--- src/rtl/syst_collector.sv ---
// rtl/syst_collector.sv - deskews skewed systolic column results into aligned frames and buffers them
// Purpose: column k of a frame arrives k cycles after column 0. Column k is delayed by
//   N_COLS-1-k enable-gated register stages so all columns of a frame line up. An aligned
//   frame is pushed into a 2-entry FIFO whose head register drives the output.
// Ports:
//   clk, arstn       clock, asynchronous active-low reset
//   enable           advances the deskew stages; aligned valid is ignored while low
//   psumm_i          column results, column k in bits [k*S_WIDTH +: S_WIDTH]
//   valid_psumm_i    per-column qualifier
//   data_o, valid_o  FIFO head frame and its valid
//   ready_i          downstream accept (transfer on valid_o && ready_i)
//   overflow_o       sticky: aligned frame dropped because the FIFO was full
//   align_err_o      sticky: only some aligned valids were high
//   frames_o         frames accepted into the FIFO (wraps)
module syst_collector #(
   parameter int N_COLS    = 4,
   parameter int S_WIDTH   = 32,
   parameter int CNT_WIDTH = 16
) (
   input  logic                        clk,
   input  logic                        arstn,
   input  logic                        enable,
   input  logic [N_COLS*S_WIDTH-1:0]   psumm_i,
   input  logic [N_COLS-1:0]           valid_psumm_i,
   output logic [N_COLS*S_WIDTH-1:0]   data_o,
   output logic                        valid_o,
   input  logic                        ready_i,
   output logic                        overflow_o,
   output logic                        align_err_o,
   output logic [CNT_WIDTH-1:0]        frames_o
);

   typedef enum logic [1:0] {EMPTY, ONE, FULL} fifo_state_t;

   logic [N_COLS*S_WIDTH-1:0] aligned_data;
   logic [N_COLS-1:0]         aligned_vld;

   for (genvar k = 0; k < N_COLS; k++) begin : g_col
      localparam int D = N_COLS - 1 - k;
      if (D == 0) begin : g_direct
         // Last column arrives last, so it needs no delay.
         assign aligned_data[k*S_WIDTH +: S_WIDTH] = psumm_i[k*S_WIDTH +: S_WIDTH];
         assign aligned_vld[k]                     = valid_psumm_i[k];
      end else begin : g_delay
         logic [S_WIDTH-1:0] sd [D];
         logic [D-1:0]       sv;
         always_ff @(posedge clk or negedge arstn) begin
            if (!arstn) begin
               for (int i = 0; i < D; i++) sd[i] <= '0;
               sv <= '0;
            end else if (enable) begin
               sd[0] <= psumm_i[k*S_WIDTH +: S_WIDTH];
               sv[0] <= valid_psumm_i[k];
               for (int i = 1; i < D; i++) begin
                  sd[i] <= sd[i-1];
                  sv[i] <= sv[i-1];
               end
            end
         end
         assign aligned_data[k*S_WIDTH +: S_WIDTH] = sd[D-1];
         assign aligned_vld[k]                     = sv[D-1];
      end
   end

   logic push;
   logic partial;
   logic pop;

   assign push    = enable && (&aligned_vld);
   assign partial = enable && (|aligned_vld) && !(&aligned_vld);

   fifo_state_t               state, state_nxt;
   logic [N_COLS*S_WIDTH-1:0] head, tail;
   logic                      ld_head_new, ld_head_tail, ld_tail, accept, drop;

   assign valid_o = (state != EMPTY);
   assign pop     = valid_o && ready_i;
   assign data_o  = head;

   always_ff @(posedge clk or negedge arstn) begin
      if (!arstn) state <= EMPTY;
      else        state <= state_nxt;
   end

   always_comb begin
      state_nxt    = state;
      ld_head_new  = 1'b0;
      ld_head_tail = 1'b0;
      ld_tail      = 1'b0;
      accept       = 1'b0;
      drop         = 1'b0;
      case (state)
         EMPTY: begin
            if (push) begin
               state_nxt   = ONE;
               ld_head_new = 1'b1;
               accept      = 1'b1;
            end
         end
         ONE: begin
            if (push && !pop) begin
               state_nxt = FULL;
               ld_tail   = 1'b1;
               accept    = 1'b1;
            end else if (push && pop) begin
               // Head leaves while the new frame replaces it.
               ld_head_new = 1'b1;
               accept      = 1'b1;
            end else if (pop) begin
               state_nxt = EMPTY;
            end
         end
         FULL: begin
            if (pop) begin
               ld_head_tail = 1'b1;
               if (push) begin
                  ld_tail = 1'b1;
                  accept  = 1'b1;
               end else begin
                  state_nxt = ONE;
               end
            end else if (push) begin
               drop = 1'b1;
            end
         end
         default: state_nxt = EMPTY;
      endcase
   end

   always_ff @(posedge clk or negedge arstn) begin
      if (!arstn) begin
         head        <= '0;
         tail        <= '0;
         overflow_o  <= 1'b0;
         align_err_o <= 1'b0;
         frames_o    <= '0;
      end else begin
         if (ld_head_new)       head <= aligned_data;
         else if (ld_head_tail) head <= tail;
         if (ld_tail)           tail <= aligned_data;
         if (drop)              overflow_o  <= 1'b1;
         if (partial)           align_err_o <= 1'b1;
         if (accept)            frames_o    <= frames_o + CNT_WIDTH'(1);
      end
   end

endmodule

--- config.mk ---
export PLATFORM = asap7
export DESIGN_NAME = syst_collector
export DESIGN_NICKNAME = d
export VERILOG_FILES = /design/src/rtl/syst_collector.sv
export SDC_FILE = /design/constraint.sdc
export NUM_CORES = 1
export LEC_CHECK = 0
export BUFFER_PORTS_ARGS = -buffer_cell BUFx2_ASAP7_75t_R
export CORE_MARGIN = 1.2
export CORE_UTILIZATION = 53
export CORNER = TC
export DETAILED_ROUTE_END_ITERATION = 16
export PLACE_DENSITY = 0.85
export SLEW_MARGIN = 5
export SYNTH_ARGS = -nofsm -noshare
export SYNTH_HDL_FRONTEND = slang
export SYNTH_SLANG_ARGS = --single-unit
--- constraint.sdc ---
# times in ps, capacitances in fF
create_clock -name clk -period 550 [get_ports clk]
set_input_delay 110 -clock clk [delete_from_list [all_inputs] [get_ports clk]]
set_output_delay 110 -clock clk [all_outputs]
set_load 1 [all_outputs]
==> impl_results.md, run 1 <==
* Crit end category: register
* Mapped cell area at 300.0 µm²
* Area share of the largest cell type after synthesis at 0.5989
* Critical Path RT at 627 ps
* VDD IR max at 0.002720 V
* Routed vias at 19060
* Die Y at 26.19 µm
* Antenna Nets Post-Route at 0
* Drt total wl at 5826 µm
* FFs w/ async S/R, synth at 1.000
* Top-count cell post-synth: DFFASRHQNx1
* Clock Sinks at 474
* Top cells by area, synth: DFFASRHQNx1, OA22x2, OA21x2
* Failing checks: max-slew violations
* Share of cells above drive strength 1 at 0.2786
* Worst EP arrival at 526 ps
* Final worst-path cycle share at 0.8162
* Result of the run: finished, violations left
* GRT Util Overall at 0.1012
* # rows at 87
* Die area at 686.0 µm²
* Final Skew at 10.77 ps
* DP Wirelength at 3893 µm
* # DRC at 0
* Pre-CTS WS at 128.0 ps
* Register bit total from synthesis at 474
* Max Clock Freq at 2.228 GHz
* Initial Util at 0.5388
* Ys flop type: DFFASRHQNx1
* P_leak at 237.0 nW
* Relative slew slack at -0.1807
* Pwr Total at 2.574 mW
* Mean Syn Cell Area at 0.1657 µm²
* Final nets at 2639
* Clock root buffer: BUFx8
* CTS Buffer Depth at 3
* Die Span X at 26.19 µm
* Endpoints failing setup at 0
* PostCTS Resize Cnt at 0
* Power Dens Cells at 7326 nW/µm²
* Post-route cell area at 351.3 µm²
* Worst setup margin at 101.1 ps
* Hold Crit Class: input pin to async pin
* R2R Setup Slk at 101 ps
* Startpoint types: register
* Maxcap violations at 0
* Area Growth Syn to Fin at 17.11%
* Fin. max-slew vios at 52
* Cell count after synthesis at 1811
* Sequential share of the synthesized area at 0.5989
* Worst-path maximum fanout at 94
* Synth warn at 1
* Critical path type: register to register
* H-tree depth at 1
* Yosys top cell by area: DFFASRHQNx1
* Placed cell areas at 340.7 µm²
* Largest net degree at the start of global routing at 119
* First drt pass iteration count at 4
* Setup TNS at 0 ps
* RePlAce Congestion at 0.5690
* Insertion delay to the later sink of the worst-skew pair at 102 ps
* I/O Buffers at 282
* Core region area at 556.9 µm²
* I/O pin cnt at 283
* Hold buffers post-CTS at 0
* Setup Buffers After CTS at 0
* DR WL/cell at 2.163 µm
* Critical path's largest stage delay at 86 ps
* RSZ-0062 raised after global routing: false
* CTS buffer count at 26
* Antenna cells at 0
* Number of global-route vias before repair at 17840
* Final Util at 0.6310
* CTS tree: done
* Synth cell types at 27
* DR iter-0 viols at 630
* Hold Violations, Final at 0
* Total gr overflow at 0
* DR vias/cell at 7.075
* Clk slew on worst S/H paths at 18 ps
* Period minus WS final at 448.9 ps
* Crit path cell chain: INVx1 -> AND3x1 -> OAI21x1 -> BUFx10 -> NAND2x1 -> OA21x2
* Synth top cells by count: DFFASRHQNx1, INVx1, AO21x1, NOR2x1, NAND2x1
* Slew @ Worst Pin at 377.8 ps
* First-pass GRT wire length at 9290 µm
* CP max-delay cell: DFFASRHQNx1
-- registers in the layout, indices dropped and copies added, names as in the netlist --
signal            flops
data_o              128
state                 2
overflow_o            1
align_err_o           1
g_col.g_delay.sd    128
g_col.g_delay.sv      6
aligned_data         64
tail                128
frames_o             16
-- cell type report --
| cell class | instances | area [µm²] |
|---|---|---|
| Fill cell | 2618 | 205.5 |
| Clock inverter | 7 | 1.414 |
| Tap cell | 174 | 5.074 |
| Clock buffer | 38 | 9.185 |
| Inverter | 248 | 10.86 |
| Multi-Input combinational cell | 971 | 100.5 |
| Timing Repair Buffer | 308 | 23.91 |
| Sequential cell | 474 | 179.7 |
| Tie cell | 474 | 20.73 |
-- layer usage --
| metal | global-route usage | up-vias | routed length (µm) |
|---|---|---|---|
| M1 | - | 6756 | - |
| M2 | 0.2470 | 10690 | 2018 |
| M3 | 0.2075 | 1417 | 2893 |
| M4 | 0.02423 | 194 | 705 |
| M5 | 0.01960 | 2 | 209 |
| M6 | 0 | 0 | 0 |
| M7 | 0 | - | 0 |
-- cells in the final DEF (no fill, tap or decap), types with 3 or more instances in the layout --
cell	netlist	final
BUFx3	4	13
AND3x1	3	3
BUFx6f	5	11
AO221x1	33	33
TIEHIx1	1	474
OA22x2	96	96
OA21x2	130	130
DFFASRHQNx1	474	474
BUFx2	108	288
OR3x1	9	9
NAND2x1	131	131
BUFx16f	0	23
INVx1	248	247
AO21x1	134	134
NOR2x1	134	134
OAI21x1	102	102
XNOR2x2	8	8
AND2x2	105	105
BUFx8	0	9
OR4x2	5	5
AOI21x1	67	67
XNOR2x1	3	3
-- critical path, delay by kind of cell (launching register included) --
kind | cells | cell delay, ps
compound gates | 2 | 54
buf+inv | 2 | 69
flops | 1 | 86
simple gates | 2 | 100
-- logic make-up after synthesis --
group                     Yosys count  synth area share
xor gates and xnor gates           11          0.006026
buffers and inverters             365           0.06600
DFF                               474            0.5989
AOI/OAI and AO/OA                 564            0.2125
other                               1         0.0001458
and+or+nand+nor                   396            0.1164
-- path summary, 6_finish.rpt --
path / from / to / cells past startpoint
setup / recovery: state[1] / tail[49] / 6
hold / removal: arstn / aligned_data[42] / 1
setup reg to reg: state[1] / tail[49] / 6
hold reg to reg: data_o[2] / data_o[2] / 1
max in group asynchronous: arstn / frames_o[11] / 2
min in group clk: psumm_i[49] / g_col[1].g_delay.sd[49] / 2
-- stage by stage --
stage          hold slack, ps  instances
2_1_floorplan           54.69       2284
3_3_place_gp            56.23       2649
3_5_place_dp            56.38       2649
4_1_cts                 21.83       2694
5_1_grt                 10.28       2694
6_report                13.32       2694
-- power by group --
group	internal, mW	total, mW	switching (mW)	leakage (nW)
Sequential	1.14	1.30	0.160	86.0
Clock	0.354	0.706	0.353	15.1
Combinational	0.291	0.565	0.274	136
Total	1.79	2.57	0.786	237
(Power assumes the default switching activity.)
==> run 2: changes to the inputs <==
PLACE_DENSITY = 0.88   (was 0.85)
clock period = 376 ps   (was 550 ps; I/O delays follow)
==> run 2 against run 1 <==
The flow still finishes with violations (max-slew violations). Clock power is 46% higher. Critical endpoint is now tail[29]. Global-route usage up 0.56 points. Largest power group unchanged. Register-to-register slack worse by 75 ps. Worst hold slack lost 9.4 ps. Via count increased by 4.8%. Maximum frequency is 28% higher. Sequential share of layout area fell by 1.5 points. Combinational power rose by 52%. Die area unchanged. Clock skew down 0.61 ps. First-iteration DRC count increased by 13%. Total power rose by 47%.
==> impl_results.md, run 2 (synthesis results as in run 1) <==
* VDD IR max at 0.003843 V
* I/O pin cnt at 283
* Endpoints failing setup at 0
* Drt total wl at 6172 µm
* Final nets at 2768
* Die area at 686.0 µm²
* First-pass GRT wire length at 9743 µm
* R2R Setup Slk at 26 ps
* Antenna Nets Post-Route at 0
* Startpoint types: register
* # rows at 87
* RR Endpoint: tail[29]
* DR iter-0 viols at 711
* Core region area at 556.9 µm²
* Slew @ Worst Pin at 326.0 ps
* HP Start: psumm_i[126]
* Crit path cell chain: INVx1 -> AND3x1 -> OAI21x1 -> BUFx6f -> BUFx10 -> NAND2x1 -> OA21x2
* Worst path buffer plus inverter count at 3
* CTS buffer count at 25
* GRT Util Overall at 0.1069
* Critical Path RT at 449 ps
* Antenna cells at 0
* Result of the run: finished, violations left
* Period minus WS final at 350.4 ps
* Crit-path leading delay family: buffers and inverters
* Placed cell areas at 342.4 µm²
* M2 Use GR at 0.2605
* Largest net degree at the start of global routing at 151
* GR Util M4 at 0.02288
* CP max-delay cell: DFFASRHQNx1
* Max Clock Freq at 2.854 GHz
* Clk slew on worst S/H paths at 18 ps
* Clock root buffer: BUFx8
* Die Y at 26.19 µm
* # DRC at 0
* FF/Latch Area at 179.7 µm²
* Share of cells above drive strength 1 at 0.3137
* Area Growth Syn to Fin at 20.60%
* P_leak at 250.4 nW
* Insertion delay to the later sink of the worst-skew pair at 96 ps
* CTS tree: done
* Critical path type: register to register
* Relative slew slack at -0.01874
* Hold_ws at 3.919 ps
* Post-route cell area at 361.8 µm²
* DP Wirelength at 4130 µm
* WP depth at 7
* DP Cell Count at 2662
* Fin cells at 2823
* Worst-path maximum fanout at 40
* Hold Violations, Final at 0
* Final worst-path cycle share at 0.9319
* Number of global-route vias before repair at 18500
* Hold Crit Class: input pin to register
* M3 Usage GRT at 0.2213
* First drt pass iteration count at 4
* Final Skew at 10.16 ps
* Die Span X at 26.19 µm
* Gr busiest metal: M2
* Power Dens Cells at 10490 nW/µm²
* Fin. max-slew vios at 15
* Most frequent cells in the layout: DFFASRHQNx1, TIEHIx1, BUFx2, INVx1
* RSZ-0062 raised after global routing: false
* Worst setup margin at 25.59 ps
* Total gr overflow at 0
* I/O Buffers at 282
* Setup Buffers After CTS at 0
* Fillers at 2367
* Multi-input gate area at 100.5 µm²
* DR WL/cell at 2.186 µm
* Worst hold stages at 2
* Crit end category: register
* Worst EP arrival at 423 ps
* Setup TNS at 0 ps
* CTS Buffer Depth at 3
* H-tree depth at 1
* Failing checks: max-slew violations
* Critical path's largest stage delay at 86 ps
* Pre-CTS WS at 10.95 ps
* Worst R2R Path Depth at 7
* DR vias/cell at 7.075
* Initial Util at 0.5388
* Clock Sinks at 474
* RePlAce Congestion at 0.5615
* Maxcap violations at 0
* Hold path endpoint: data_o[126]
* FF-to-FF Start: state[1]
* Routed vias at 19970
run 2: power by group:
group          switching (mW)  internal (mW)  leakage, nW
sequential              0.239           1.67         86.0
combinational           0.413          0.445          149
clock                   0.508          0.518         15.0
total                    1.16           2.63          250
run 2: per-stage QoR:
| stage | utilization | total power, mW |
|---|---|---|
| after floorplan | - | 2.407 |
| after global placement | 0.6149 | 2.753 |
| after detailed placement | 0.6149 | 2.772 |
| after CTS | 0.6466 | 3.799 |
| after global routing | 0.6497 | 3.911 |
| final | 0.6497 | 3.795 |
run 2: metal layers:
| metal | vias up | wire length (µm) |
|---|---|---|
| M1 | 7014 | - |
| M2 | 11170 | 2076 |
| M7 | - | 0 |
| M6 | 0 | 0 |
| M4 | 206 | 760 |
| M5 | 0 | 213 |
| M3 | 1586 | 3121 |
run 2: cell type report:
class | count | area share
Sequential cell | 474 | 0.4966
Tie cell | 474 | 0.05730
Inverter | 248 | 0.03002
Tap cell | 174 | 0.01402
Clock buffer | 36 | 0.02539
Multi-Input combinational cell | 971 | 0.2777
Clock inverter | 8 | 0.002619
Timing Repair Buffer | 438 | 0.09627
run 2: what timing repair did:
item / in CTS / in global routing
endpoints found under the hold margin: 127 / 12
resized for setup: 0 / 0
endpoints found under the setup margin: 0 / 0
hold buffers: 103 / 12
run 2: worst max-delay path by stage:
stage,from,end,slack [ps]
global placement,enable,data_o[20],15
global route,frames_o[1],frames_o[15],25
floorplan,ready_i,frames_o[15],51
finish,state[1],tail[29],26
CTS,frames_o[1],frames_o[15],34
detailed placement,enable,data_o[25],11
==> run 3: changes to the inputs <==
REMOVE_ABC_BUFFERS = 1   (was unset)
==> run 3 against run 2 <==
The run now ends clean. Non-clock buffer count up 24. Critical path depth fell by 1. Register-to-register slack lost 5 ps. First-iteration DRC count down 5.8%. Combinational power is 0.7% higher. Setup slack got worse by 4.6 ps. Via count increased by 1.1%. Critical endpoint is now data_o[102]. Largest power group unchanged.
==> impl_results.md, run 3 (synthesis results as in run 1) <==
* Antenna Nets Post-Route at 0
* H-tree depth at 1
* Startpoint types: register
* Power Dens Cells at 10680 nW/µm²
* Cell Int Power at 2.693 mW
* Worst-path maximum fanout at 22
* Pre-CTS WS at 29.14 ps
* Total gr overflow at 0
* Insertion delay to the later sink of the worst-skew pair at 99 ps
* Worst setup margin at 21.04 ps
* Placed cell areas at 343.1 µm²
* Largest net degree at the start of global routing at 160
* Die Y at 26.19 µm
* Setup TNS at 0 ps
* Endpoints failing setup at 0
* P_leak at 253.9 nW
* Clock root buffer: BUFx8
* Die area at 686.0 µm²
* RePlAce Congestion at 0.5859
* DR iter-0 viols at 670
* Worst EP arrival at 440 ps
* Sequential power share at 0.493
* Share of cells above drive strength 1 at 0.3209
* GRT Util Overall at 0.1082
* Final Util at 0.6540
* Clock share of power at 0.284
* Comb pwr share at 0.222
* CTS tree: done
* Fillers at 2249
* Post-route cell area at 364.2 µm²
* Final Skew at 10.88 ps
* Switching power at 1.194 mW
* CTS Buffer Depth at 3
* Maxcap violations at 0
* First-pass GRT wire length at 9887 µm
* Crit end category: register
* Final worst-path cycle share at 0.9440
* Fin. max-slew vios at 0
* Clock Sinks at 474
* # rows at 87
* DP Wirelength at 4217 µm
* Hold Crit Class: input pin to register
* VDD IR max at 0.004203 V
* Period minus WS final at 355.0 ps
* CTS buffer count at 26
* Drt total wl at 6263 µm
* Initial Util at 0.5388
* Slew @ Worst Pin at 226.8 ps
* Antenna cells at 0
* Hold Violations, Final at 0
* Die Span X at 26.19 µm
* I/O pin cnt at 283
* Area Growth Syn to Fin at 21.39%
* Max Clock Freq at 2.817 GHz
* Routed vias at 20200
* # DRC at 0
* DR vias/cell at 7.084
* Hold_ws at 3.744 ps
* Sw frac at 0.3072
* Number of global-route vias before repair at 18980
* Final nets at 2793
* Most frequent cells in the layout: DFFASRHQNx1, TIEHIx1, BUFx2, INVx1
* PostCTS Resize Cnt at 0
* Clk slew on worst S/H paths at 17 ps
* I/O Buffers at 282
* RSZ-0062 raised after global routing: false
* Critical path type: register to register
* DR WL/cell at 2.197 µm
* Critical Path RT at 461 ps
* Core region area at 556.9 µm²
* First drt pass iteration count at 4
* Relative slew slack at 0.2913
* Result of the run: complete, no violations
run 3: cell types whose count changed in the layout (fill, tap and decap cells not counted), moves of 2 or more:
cell / change
BUFx16f: +2
BUFx2: +13
BUFx3: +7
INVx5: +3
INVx3: +2
BUFx6f: +6
run 3: worst max-delay path: stages (launching register included):
cell and delay [ps]:
DFFASRHQNx1 87, INVx1 32, AND3x1 58, OR2x2 45, BUFx3 52, NOR2x1 22
AO221x1 35
run 3: timing repair:
action                                 CTS  global route
hold buffers                           126             5
setup buffers                            0             0
endpoints found under the hold margin  171             5
run 3: path summary, 6_finish.rpt:
path                              startpoint                      end  slack [ps]  cells after the start
worst max-delay path                state[1]              data_o[102]          21                      6
worst min-delay path            psumm_i[106]              data_o[106]           4                      2
worst max register to register      state[1]              data_o[102]          21                      6
worst min register to register    data_o[80]               data_o[80]          55                      1
max in group asynchronous              arstn              data_o[101]         219                      4
min in group asynchronous              arstn  g_col[0].g_delay.sd[93]           8                      3
run 3: final cells by class:
| class | count | area (µm²) | share of cell area |
|---|---|---|---|
| tap | 174 | 5.074 | 0.01393 |
| inverter | 248 | 10.86 | 0.02983 |
| tie | 474 | 20.73 | 0.05693 |
| sequential | 474 | 179.7 | 0.4934 |
| clock inverter | 11 | 1.064 | 0.002923 |
| timing repair buffer | 462 | 36.23 | 0.09949 |
| multi-input combinational | 971 | 100.5 | 0.2759 |
| clock buffer | 37 | 10.05 | 0.02758 |
run 3: through the flow:
step                      cells  power (mW)
after floorplan            2167       2.383
after global placement     2671       2.755
final                      2851       3.888
after CTS                  2845       3.884
after detailed placement   2671       2.777
after global routing       2851       3.999
run 3: layer usage:
metal | wire length [µm] | vias up | GRT usage
M1 | - | 7067 | -
M2 | 2044 | 11160 | 0.2630
M3 | 3200 | 1767 | 0.2281
M4 | 840 | 205 | 0.02045
M5 | 177 | 0 | 0.01913
M6 | 0 | 0 | 0
M7 | 0 | - | 0
run 3: power groups by stage:
| stage | combinational, mW | clock, mW | sequential [mW] |
|---|---|---|---|
| 5_1_grt | 0.918 | 1.15 | 1.93 |
| 3_3_place_gp | 0.818 | 0 | 1.94 |
| 2_1_floorplan | 0.488 | 0 | 1.89 |
| 4_1_cts | 0.860 | 1.11 | 1.91 |
| 3_5_place_dp | 0.835 | 0 | 1.94 |
| 6_report | 0.864 | 1.11 | 1.92 |
